### src/rtl/uart_param_framer.sv
// Recovers sync/payload/XOR-checksum parameter records from a UART byte stream
// and publishes each accepted payload atomically with a one-cycle valid strobe.
module uart_param_framer #(
    parameter int unsigned PARAM_BYTES    = 26,
    parameter logic [7:0]  SYNC_BYTE      = 8'hA5,
    parameter int unsigned TIMEOUT_CYCLES = 1000000
) (
    input  logic                       clk,
    input  logic                       reset,
    input  logic [7:0]                 rx_data_i,
    input  logic                       rx_valid_i,
    output logic [8*PARAM_BYTES-1:0]   params_o,
    output logic                       params_valid_o,
    output logic                       busy_o,
    output logic                       err_checksum_o,
    output logic                       err_timeout_o,
    output logic [15:0]                frame_count_o
);

    localparam int unsigned IDX_W = (PARAM_BYTES > 1) ? $clog2(PARAM_BYTES) : 1;
    localparam int unsigned TMR_W = $clog2(TIMEOUT_CYCLES);
    localparam logic [IDX_W-1:0] IDX_LAST = IDX_W'(PARAM_BYTES - 1);
    localparam logic [TMR_W-1:0] TMR_LAST = TMR_W'(TIMEOUT_CYCLES - 1);

    typedef enum logic [1:0] {
        ST_IDLE    = 2'd0,
        ST_PAYLOAD = 2'd1,
        ST_CHECK   = 2'd2
    } state_t;

    state_t                     state_q;
    logic [8*PARAM_BYTES-1:0]   shadow_q;
    logic [8*PARAM_BYTES-1:0]   params_q;
    logic [IDX_W-1:0]           idx_q;
    logic [7:0]                 xor_q;
    logic [TMR_W-1:0]           tmr_q;
    logic                       params_valid_q;
    logic                       busy_q;
    logic                       err_checksum_q;
    logic                       err_timeout_q;
    logic [15:0]                frame_count_q;

    // Frame FSM: timer, shadow capture, checksum verdict and all registered outputs.
    always_ff @(posedge clk) begin
        if (reset) begin
            state_q        <= ST_IDLE;
            shadow_q       <= '0;
            params_q       <= '0;
            idx_q          <= '0;
            xor_q          <= 8'h00;
            tmr_q          <= '0;
            params_valid_q <= 1'b0;
            busy_q         <= 1'b0;
            err_checksum_q <= 1'b0;
            err_timeout_q  <= 1'b0;
            frame_count_q  <= 16'h0000;
        end else begin
            params_valid_q <= 1'b0;
            err_checksum_q <= 1'b0;
            err_timeout_q  <= 1'b0;
            // An idle cycle inside a frame only advances the inter-byte timer;
            // a byte arriving on the expiry cycle takes the normal path below.
            if ((state_q != ST_IDLE) && !rx_valid_i) begin
                if (tmr_q == TMR_LAST) begin
                    err_timeout_q <= 1'b1;
                    state_q       <= ST_IDLE;
                    busy_q        <= 1'b0;
                    tmr_q         <= '0;
                end else begin
                    tmr_q <= tmr_q + 1'b1;
                end
            end else if (rx_valid_i) begin
                case (state_q)
                    ST_IDLE: begin
                        if (rx_data_i == SYNC_BYTE) begin
                            state_q <= ST_PAYLOAD;
                            idx_q   <= IDX_LAST;
                            xor_q   <= 8'h00;
                            tmr_q   <= '0;
                            busy_q  <= 1'b1;
                        end else begin
                            state_q <= ST_IDLE;
                        end
                    end
                    ST_PAYLOAD: begin
                        shadow_q[{idx_q, 3'b000} +: 8] <= rx_data_i;
                        xor_q <= xor_q ^ rx_data_i;
                        tmr_q <= '0;
                        if (idx_q == '0) begin
                            state_q <= ST_CHECK;
                        end else begin
                            idx_q <= idx_q - 1'b1;
                        end
                    end
                    ST_CHECK: begin
                        if (rx_data_i == xor_q) begin
                            params_q       <= shadow_q;
                            params_valid_q <= 1'b1;
                            frame_count_q  <= frame_count_q + 16'd1;
                        end else begin
                            err_checksum_q <= 1'b1;
                        end
                        state_q <= ST_IDLE;
                        busy_q  <= 1'b0;
                        tmr_q   <= '0;
                    end
                    default: begin
                        state_q <= ST_IDLE;
                        busy_q  <= 1'b0;
                    end
                endcase
            end else begin
                tmr_q <= '0;
            end
        end
    end

    assign params_o       = params_q;
    assign params_valid_o = params_valid_q;
    assign busy_o         = busy_q;
    assign err_checksum_o = err_checksum_q;
    assign err_timeout_o  = err_timeout_q;
    assign frame_count_o  = frame_count_q;

endmodule
### config.mk
export PLATFORM = asap7
export DESIGN_NAME = uart_param_framer
export DESIGN_NICKNAME = d
export VERILOG_FILES = /design/src/rtl/uart_param_framer.sv
export SDC_FILE = /design/constraint.sdc
export NUM_CORES = 1
export LEC_CHECK = 0
export BUFFER_PORTS_ARGS = -buffer_cell BUFx4_ASAP7_75t_R
export CAP_MARGIN = 10
export CORE_AREA = 1 1 25 25.2
export CORNER = TC
export DETAILED_ROUTE_END_ITERATION = 8
export DIE_AREA = 0 0 26 26.2
export GPL_TIMING_DRIVEN = 0
export PLACE_DENSITY = 0.69
export SETUP_SLACK_MARGIN = 15.0
export SLEW_MARGIN = 20
export SYNTH_ARGS = -nofsm -noshare
export SYNTH_HDL_FRONTEND = slang
export SYNTH_SLANG_ARGS = --single-unit
### constraint.sdc
# times in ps, capacitances in fF
create_clock -name clk -period 320 [get_ports clk]
set_input_delay 32 -clock clk [delete_from_list [all_inputs] [get_ports clk]]
set_output_delay 32 -clock clk [all_outputs]
set_load 1 [all_outputs]
Word-level counts from Yosys, hierarchy flattened. Cells that the tools add are included.

Bits in registers: 471. Output and inout port bits: 228.

Add/sub/neg operators: 4. Equal/unequal tests: 13. Shifts and indexed selects: 2. Muxes and demuxes: 25. Bitwise gates (word level): 4. Reductions and logical operators: 17.

Operators with widths (number): 208-bit bitwise mux (1); 8-bit by 10-bit variable shift with 208-bit output (first input constant) (1); 8-bit by 10-bit indexed part select with 208-bit output (1); 20-bit 2-to-1 mux (4); 20-bit case mux with 2 select lines (1); 20-bit by 1-bit adder with 20-bit output (second input constant) (1); 20-bit == test (second input constant) (1); 16-bit by 1-bit adder with 16-bit output (second input constant) (1); 8-bit case mux with 2 select lines (1); 4-bit AND reduction (3); 5-bit 2-to-1 mux (2); 8-bit negation with 10-bit output (1); 5-bit case mux with 2 select lines (1); 8-bit == test (1); 8-bit == test (second input constant) (1); 1-bit 2-to-1 mux (8); 2-bit 2-to-1 mux (4); 8-bit 2-to-1 mux (1); 8-bit XOR (1); 2-bit != test (second input constant) (3); 3-bit != test (second input constant) (2); 3-bit AND reduction (2); 2-bit nonzero test (3); 5-bit zero test (1); other kinds (16) (19).

Longest topological paths before layout. Gate-level depths: netlist (run 1).

Depth after elaboration: 5. Mapped depth: 11. Mapped depth without buffers: 6.

Least setup slack after synthesis (run 1). No wires, ideal clock.

Path type: register to register. Start point: register idx_q[3]. End point: register shadow_q[28]. Library setup time: 20.2 ps. Data arrival time: 325.6 ps. Required time: 299.8 ps. Path slack: -25.7 ps. Stages on the path, launching flop included: 12. Path buffers: 5. Cells stage by stage: DFFHQNx1 BUFx6f AND4x2 BUFx6f XNOR2x1 OR2x2 BUFx6f OR4x1 BUFx6f BUFx12f NAND2x1 AND3x2.

Longest elaborated chain between the ends: 3.

RTL lines: from (decl) (line 34) `logic [IDX_W-1:0] idx_q;`; from (signal assigned) (line 92) `idx_q <= idx_q - 1'b1;`; 8-bit negation with 10-bit output * (line 86) `shadow_q[{idx_q, 3'b000} +: 8] <= rx_data_i;`; 8-bit by 10-bit indexed part select with 208-bit output or 8-bit by 10-bit variable shift with 208-bit output (tied branches) (line 86); 208-bit bitwise mux * (line 86); to (signal, indexed assignment) (line 86); to (decl) (line 32) `logic [8*PARAM_BYTES-1:0] shadow_q;`.

Mark *: on every way between the ends. The rest lies on a longest branch, timed or not. A chain may end at the register's enable or synchronous reset.

Final worst setup path (run 1).
Start point: register xor_q[2]. End point: register frame_count_q[4] (netlist: frame_count_o[4]).

Longest elaborated chain between the ends: 2.

RTL lines: from (decl) (line 35) `logic [7:0] xor_q;`; from (signal assigned) (line 87) `xor_q <= xor_q ^ rx_data_i;`; 8-bit == test (line 96) `if (rx_data_i == xor_q) begin`; 4-bit AND reduction (no source line); to (signal assigned) (line 99) `frame_count_q <= frame_count_q + 16'd1;`; to (decl) (line 41) `logic [15:0] frame_count_q;`.

Every way passes these cells.

==> results of run 1 <==
-- cell families after synthesis --
kind of cell / Yosys count / synth area share [%]
adder cells (fa/ha/maj): 1 / 0.04621
AND/OR/NAND/NOR: 676 / 21.28
flip-flops: 471 / 48.36
AO/OA/AOI/OAI: 501 / 20.27
XOR/XNOR: 22 / 1.253
buffers and inverters: 440 / 8.790
-- stage by stage --
stage | setup WS (ps) | power (W)
final | -26.28 | 0.003061
after global routing | -31.28 | 0.003107
after CTS | -22.99 | 0.003064
after detailed placement | -69.02 | 0.001881
after global placement | -66.55 | 0.001881
after floorplan | -16.08 | 0.001856
-- final cells by class --
cell class,count,area [µm²]
fill,2778,214.6
sequential,471,137.3
multi-input combinational,1200,124.9
timing repair buffer,391,48.26
buffer,164,22.35
inverter,269,11.98
clock buffer,40,9.958
tap,178,5.190
clock inverter,3,0.2187
-- worst paths after layout --
kind	start	end	slack, ps	cells past startpoint
setup / recovery	xor_q[2]	frame_count_o[4]	-26	9
hold / removal	rx_data_i[4]	shadow_q[12]	10	4
hold reg to reg	shadow_q[43]	shadow_q[43]	62	1
setup reg to reg	xor_q[2]	frame_count_o[4]	-26	9
-- registers in the layout, indices dropped and copies added, names as in the netlist, 2 cells and up --
register	cells
params_o	208
idx_q	5
tmr_q	20
frame_count_o	16
shadow_q	208
state_q	2
xor_q	8
-- layer usage --
metal,wire [µm],track usage [%],up-vias
M2,2830,29.80,11670
M3,3663,26.23,1489
M7,0,0,-
M1,-,-,7854
M4,838,3.974,217
M6,1,0,0
M5,185,1.929,2
-- placed cells by master (no fill, tap or decap), drive strengths merged, types with 5 or more instances in the layout --
cell	instances
AND2	38
AND3	51
AND4	13
AND5	5
AO21	31
AOI21	18
AOI211	8
BUF	595
DFFHQN	471
INV	272
NAND2	339
NOR2	57
OA21	46
OA211	305
OAI21	87
OR2	9
OR3	125
OR4	24
OR5	12
XNOR2	20
-- power by group through the flow --
stage | sequential (W) | clock [W] | combinational (W)
after floorplan | 0.00181 | 0 | 0.0000505
after global placement | 0.00181 | 0 | 0.0000756
after detailed placement | 0.00181 | 0 | 0.0000760
after CTS | 0.00175 | 0.00124 | 0.0000785
after global routing | 0.00174 | 0.00129 | 0.0000825
final | 0.00174 | 0.00124 | 0.0000810
-- repair_timing --
item	4_1_cts	5_1_grt
gates cloned	44	12
hold buffers	7	1
setup buffers	47	49
endpoints found under the hold margin	9	1
gates resized for setup	361	126
endpoints found under the setup margin	439	420
pin swaps	31	75
-- tightest hold or removal path, delay by kind of cell --
kind                   cells  cell delay, ps
AOI/OAI and AO/OA          1              24
buffers and inverters      2              46
and+or+nand+nor            1              18
==> flow_summary.yaml, run 1 <==
run_status:
  status: "finished, violations left"
  failed_checks: "negative setup slack"
clock_tree:
  cts_max_level: 1
  clockBufferDepth: 3
  cts_tree: "done"
  clk_pin_slew_worst_paths_ps: 19
  clk_latency_ps: 98
  cts_root_buffer: "BUFx8"
  cts.sinks: 471
  cts_buffers: 25
logic_synthesis:
  syn_area_per_cell_um2: 0.1345
  ys_top_cells_by_count: "DFFHQNx1 (471), NAND2x1 (339), OA211x2 (305)"
  yosysSeqAreaShare_pct: 48.36
  synth_nets: 2122
  syn_area_um2: 284.0
  async_reset_ff_share_pct: 0
  synth_top_area_cell: "DFFHQNx1"
  ys.flop_type: "DFFHQNx1"
  yosysTopAreaCellShare_pct: 48.36
  synth_most_common_cell: "DFFHQNx1"
  ys_warn_count: 1
  synth.distinct_cells: 35
  syn_inst: 2111
  synth-seq-cells: 471
  synth.top_cells.by_area: "DFFHQNx1 (48%), OA211x2 (13%), NAND2x1 (10%), INVx1 (4.1%), BUFx2 (4.0%)"
floorplan:
  initial_core_util_pct: 49.40
  die_w_um: 26
  core-area_um2: 574.8
  rows: 89
  dieHeight_um: 26.20
  dieArea_um2: 681.2
  ios: 239
final_layout:
  drive_above_1_share_pct: 42.87
  area_delta_synth_final_pct: 26.85
  stdcell_count: 2716
  diodes: 0
  fin_util_pct: 62.66
  nNetsFinal: 2533
  finalInstanceArea_um2: 360.2
power:
  leakage_nw: 460.5
  ir_drop_v: 0.005249
  cellPowerDensity_nw_per_um2: 8497
  power.internal_w: 0.002410
  pwr-share-seq_pct: 56.9
  p_switching_w: 0.0006504
  clockPowerShare_pct: 40.4
  power_frac_comb_pct: 2.6
  swShare_pct: 21.25
worst_setup_path:
  worst-path-buf-inv: 3
  crit_fanout: 4
  cp_slowest_cell: "DFFHQNx1"
  worstPathArrival_ps: 435
  cp_slowest_stage_delay_ps: 62
  start_kind: "flip-flop"
  crit_type: "reg -> reg"
  critical-path-top-delay-family: "simple AND/OR/NAND/NOR gates"
  path_cells: "XNOR2x2, OR5x1, NOR3x2, BUFx6f, BUFx6f, BUFx12f, AND4x2, XNOR2x2, AND2x2"
  end_kind: "flip-flop"
  cp.required_ps: 409
placement:
  place.detailed.hpwl_mm: 5.193
  dp.cells: 2526
  gp_congestion: 0.6046
  dpl_cell_area_um2: 314.0
  io_buffers: 237
routing:
  first_pass_iters: 4
  drtIter0Drc: 545
  ant_nets: 0
  routed-via-count: 21230
  avgRoutedWirePerCell_um: 2.768
  drc: 0
  routed_via_density: 7.816
  wirelength_mm: 7.519
sta:
  finalWorstSetupSlack_ps: -26.28
  finalClockSkew_ps: 10.89
  slew_headroom_pct: 51.68
  finalSetupViolations: 237
  fmax_mhz: 2888
  period_share_pct: 108.2
  hold-worst-slack_ps: 9.762
  final_max_slew_viol_count: 0
  finalCriticalPeriod_ps: 346.3
  tightest_slew_ps: 154.6
  rsz0062_at_grt: "yes"
  hold_viol_final: 0
  fin_tns_setup_ps: -2870
global_route:
  track_usage_pct: 12.74
  grt_pass1_wl_mm: 10.82
  grt_overflow: 0
  grt_max_degree: 25
  grt_pass1_vias: 18690
min_path:
  min_path_type: "in -> reg"
run:
  max_cap_violations: 0
Note: power is estimated with default switching activity, not from simulation.
==> run 2, diff against run 1 <==
Settings changed: PLACE_DENSITY 0.69 to 0.67.
Clock period 320 ps to 390 ps, I/O delays scaled along.
==> run 2 against run 1 <==
Compared with the run above: the flow now finishes without violations; first-iteration DRC count is 12% lower; sequential share of layout area is 4.1 points higher; utilization is 6.0 points lower; via count is 5.3% lower; combinational power is 20% lower; die area stayed put; hold slack worse by 3.1 ps; largest power group unchanged.
==> flow_summary.yaml, run 2 (synthesized netlist as in run 1, its figures left out) <==
run_status:
  status: "finished, final reports clean"
routing:
  routed-via-count: 20110
  wirelength_mm: 6.991
  ant_nets: 0
  avgRoutedWirePerCell_um: 2.709
  routed_via_density: 7.790
  drtIter0Drc: 479
  drc: 0
  first_pass_iters: 4
global_route:
  grt_max_degree: 25
  grt_overflow: 0
  grt_pass1_vias: 17780
  grt_pass1_wl_mm: 10.22
  track_usage_pct: 11.97
placement:
  gp_congestion: 0.6057
  io_buffers: 237
  dpl_cell_area_um2: 313.4
  place.detailed.hpwl_mm: 5.193
sta:
  slew_headroom_pct: 49.23
  finalCriticalPeriod_ps: 370.0
  fmax_mhz: 2703
  tightest_slew_ps: 162.5
  rsz0062_at_grt: "no"
  finalClockSkew_ps: 11.35
  finalSetupViolations: 0
  period_share_pct: 94.87
  hold_viol_final: 0
  final_max_slew_viol_count: 0
  hold-worst-slack_ps: 6.633
worst_setup_path:
  worstPathArrival_ps: 456
  r2r_start: "xor_q[7]"
  cp_slowest_cell: "DFFHQNx1"
  end_kind: "flip-flop"
  crit_start: "xor_q[7]"
  critical-path-top-delay-family: "simple AND/OR/NAND/NOR gates"
  crit_fanout: 10
  cp_slowest_stage_delay_ps: 65
  start_kind: "flip-flop"
  path_cells: "XNOR2x2, OR5x1, NOR3x1, BUFx3, BUFx2, NAND2x1, OA211x2"
  worst-path-buf-inv: 2
  cp.required_ps: 476
  crit_type: "reg -> reg"
power:
  cellPowerDensity_nw_per_um2: 7920
  ir_drop_v: 0.003708
  power_frac_comb_pct: 2.5
  power.internal_w: 0.002029
  clockPowerShare_pct: 42.0
  p_switching_w: 0.0005496
  swShare_pct: 21.31
  leakage_nw: 356.9
  pwr-share-seq_pct: 55.5
clock_tree:
  cts.sinks: 471
  cts_tree: "done"
  clk_pin_slew_worst_paths_ps: 18
  cts_buffers: 26
  cts_root_buffer: "BUFx8"
  clk_latency_ps: 99
  cts_max_level: 1
  clockBufferDepth: 3
run:
  max_cap_violations: 0
floorplan:
  die_w_um: 26
  dieHeight_um: 26.20
  initial_core_util_pct: 49.40
  core-area_um2: 574.8
  dieArea_um2: 681.2
  ios: 239
  rows: 89
min_path:
  min_path_type: "in -> reg"
  min_from: "rx_data_i[2]"
final_layout:
  diodes: 0
  mostFrequentLayoutCells: "DFFHQNx1 (471), NAND2x1 (339), OA211x2 (305), INVx1 (267), BUFx4 (237)"
  area_delta_synth_final_pct: 14.66
  finalInstanceArea_um2: 325.6
  final_common_cell: "DFFHQNx1"
  drive_above_1_share_pct: 37.00
  nNetsFinal: 2394
-- run 2: changes by cell type in the layout (fill, tap and decap cells not counted), moves of 30 or more --
cell     delta
BUFx3      -59
BUFx6f     -56
BUFx2      +71
NAND2x2    -30
NAND2x1    +30
BUFx12f    -91
-- run 2: layout make-up --
| class | instances | area [µm²] |
|---|---|---|
| fillers | 2973 | 249.2 |
| flip-flops and latches | 471 | 137.3 |
| multi-input cells | 1200 | 121.7 |
| repair buffers | 244 | 24.73 |
| plain buffers | 171 | 13.25 |
| inverters | 269 | 11.80 |
| clock buffers | 42 | 10.79 |
| well taps | 178 | 5.190 |
| clock inverters | 6 | 0.7727 |
-- run 2: metal layers --
| layer | share of wire, % | global-route usage [%] | vias to the layer above | routed length [µm] |
|---|---|---|---|---|
| M3 | 48 | 24.23 | 1257 | 3346 |
| M4 | 9.7 | 2.907 | 204 | 676 |
| M6 | 0 | 0 | 2 | 0 |
| M1 | - | - | 7581 | - |
| M5 | 2.4 | 1.899 | 2 | 167 |
| M2 | 40 | 29.21 | 11060 | 2797 |
| M7 | 0.043 | 0 | - | 3 |
-- run 2: worst paths after layout --
path | to | slack, ps | cells past startpoint
worst max-delay path | params_o[15] | 20 | 7
worst min-delay path | xor_q[2] | 7 | 5
worst max register to register | params_o[15] | 20 | 7
worst min register to register | shadow_q[40] | 60 | 1
-- run 2: power groups by stage --
stage,Sequential [W],Combinational [W],Clock (W)
final,0.00143,0.0000649,0.00108
after global placement,0.00148,0.0000625,0
after CTS,0.00143,0.0000638,0.00109
after detailed placement,0.00148,0.0000627,0
after global routing,0.00143,0.0000667,0.00113
after floorplan,0.00148,0.0000415,0
-- run 2: stage by stage --
step                      setup TNS, ps  setup slack [ps]  instances  power (W)  utilization [%]
after global placement           -47.77            -8.324       2526   0.001544            54.51
after detailed placement         -95.91            -13.58       2526   0.001544            54.51
after floorplan                       0             44.27       2111   0.001523                -
after CTS                             0             13.38       2579   0.002587            56.60
final                                 0             20.00       2581   0.002579            56.64
after global routing                  0             15.66       2581   0.002625            56.64
-- run 2: tightest hold or removal path, cell delays in order --
cell and delay, ps:
BUFx2 16, BUFx4 28, AND3x1 18, INVx1 9, AOI21x1 9
-- run 2: what timing repair did --
action,CTS,global route
gates cloned,0,0
endpoints found under the hold margin,6,0
gates resized for setup,2,6
hold buffers,5,0
setup buffers,0,2
endpoints found under the setup margin,13,116
==> run 3, diff against run 2 <==
Settings changed: CORE_AREA 1 1 25 25.2 to 1.5 1.5 26.8 27, DIE_AREA 0 0 26 26.2 to 0 0 28.3 28.5, PLACE_DENSITY 0.67 to 0.61.
==> run 3 against run 2 <==
Compared with the run above: global-route usage shrank 1.5 points; non-clock buffer count shrank 1; critical path depth increased by 1; combinational power up 0.9%; clock power is essentially flat; wire length is 5.1% higher; sequential cell count did not move; largest cell class unchanged; largest power group unchanged.
==> flow_summary.yaml, run 3 (synthesized netlist as in run 1, its figures left out) <==
run_status:
  status: "finished, final reports clean"
floorplan:
  core-area_um2: 641.4
  dieHeight_um: 28.50
  ios: 239
  dieArea_um2: 806.6
  rows: 94
  initial_core_util_pct: 44.27
  die_w_um: 28.30
clock_tree:
  clockBufferDepth: 3
  cts_max_level: 1
  cts_root_buffer: "BUFx8"
  cts_buffers: 26
  clk_pin_slew_worst_paths_ps: 19
  cts.sinks: 471
  cts_tree: "done"
  clk_latency_ps: 99
worst_setup_path:
  start_kind: "flip-flop"
  cp.required_ps: 472
  r2r_setup_slack_ps: 18
  worstPathArrival_ps: 454
  r2r_end: "frame_count_o[12]"
  crit_fanout: 10
  end_kind: "flip-flop"
  r2r_start: "state_q[0]"
  rr_worst_depth: 8
  crit_type: "reg -> reg"
final_layout:
  diodes: 0
  final_common_cell: "DFFHQNx1"
  fillCellCount: 3306
  seq_area_um2: 137.3
  multi_input_area_um2: 121.9
  nNetsFinal: 2393
  mostFrequentLayoutCells: "DFFHQNx1 (471), NAND2x1 (339), OA211x2 (305), INVx1 (267), BUFx4 (237)"
  area_delta_synth_final_pct: 15.35
  finalInstanceArea_um2: 327.6
  stdcell_count: 2638
  drive_above_1_share_pct: 37.01
sta:
  finalSetupViolations: 0
  slew_headroom_pct: 54.37
  fin_tns_setup_ps: 0
  rsz0062_at_grt: "yes"
  finalWorstSetupSlack_ps: 18.30
  finalCriticalPeriod_ps: 371.7
  period_share_pct: 95.31
  hold-worst-slack_ps: 7.970
  hold_viol_final: 0
  finalClockSkew_ps: 11.67
  tightest_slew_ps: 146.0
  fmax_mhz: 2690
  final_max_slew_viol_count: 0
routing:
  drc: 0
  routed_via_density: 7.650
  ant_nets: 0
  first_pass_iters: 4
  routed-via-count: 20180
  wirelength_mm: 7.348
  avgRoutedWirePerCell_um: 2.785
  drtIter0Drc: 433
min_path:
  min_from: "rx_data_i[2]"
  hold_end: "xor_q[2]"
  min_path_type: "in -> reg"
  holdPathStages: 5
global_route:
  grt_overflow: 0
  grt_max_degree: 25
  grt_pass1_vias: 17610
  grt_pass1_wl_mm: 10.68
  track_usage_pct: 10.47
placement:
  preCtsSetupSlack_ps: -11.35
  place.detailed.hpwl_mm: 5.448
  dpl_cell_area_um2: 315.0
  io_buffers: 237
  gp_congestion: 0.6016
  dp.cells: 2584
power:
  ir_drop_v: 0.004080
  cellPowerDensity_nw_per_um2: 7924
  leakage_nw: 357.3
run:
  max_cap_violations: 0
-- run 3: metal layers --
metal	global-route usage, %	wire length, µm
M7	0	0
M6	0	0
M5	1.731	174
M4	2.315	664
M3	20.70	3452
M2	26.29	3057
-- run 3: area by class of cell --
cell class / instances / share of cell area, %
Sequential cell: 471 / 41.93
Multi-Input combinational cell: 1200 / 37.21
Timing Repair Buffer: 243 / 7.522
Inverter: 269 / 3.601
Clock inverter: 6 / 0.2315
Clock buffer: 42 / 3.334
Tap cell: 236 / 2.101
Buffer: 171 / 4.073
-- run 3: worst max-delay path by stage --
stage | from | endpoint | slack, ps | depth (start not counted)
after floorplan | idx_q[3] | shadow_q[28] | 44 | 11
after global placement | rx_data_i[1] | tmr_q[19] | -9 | 9
after detailed placement | rx_data_i[1] | tmr_q[19] | -11 | 9
after CTS | state_q[0] | params_o[25] | 21 | 8
after global routing | state_q[0] | frame_count_o[8] | 14 | 8
final | state_q[0] | frame_count_o[12] | 18 | 8
-- run 3: worst max-delay path, stage by stage (launching register included) --
cell      delay (ps)
DFFHQNx1          50
BUFx2             38
INVx1             31
OR3x2             51
OR3x1             45
BUFx2             42
OR4x1             44
XNOR2x2           29
AND2x2            19
-- run 3: per-stage QoR --
stage          power (W)  util, %
2_1_floorplan   0.001523        -
3_3_place_gp    0.001544    49.12
3_5_place_dp    0.001545    49.12
4_1_cts         0.002601    51.03
5_1_grt         0.002638    51.07
6_report        0.002596    51.07
-- run 3: where the power goes --
part	switching (W)	total (W)	internal [W]
registers	0.0000000389	0.00143	0.00143
logic	0.0000501	0.0000655	0.0000151
clock network	0.000507	0.00110	0.000593
-- run 3: what timing repair did --
| item | in CTS | in global routing |
|---|---|---|
| endpoints found under the setup margin | 67 | 162 |
| setup buffers | 1 | 0 |
| cloned | 0 | 0 |
| resized for setup | 4 | 11 |
| pin swaps | 0 | 0 |
| hold endpoints to repair | 6 | 0 |
| hold buffers | 5 | 0 |
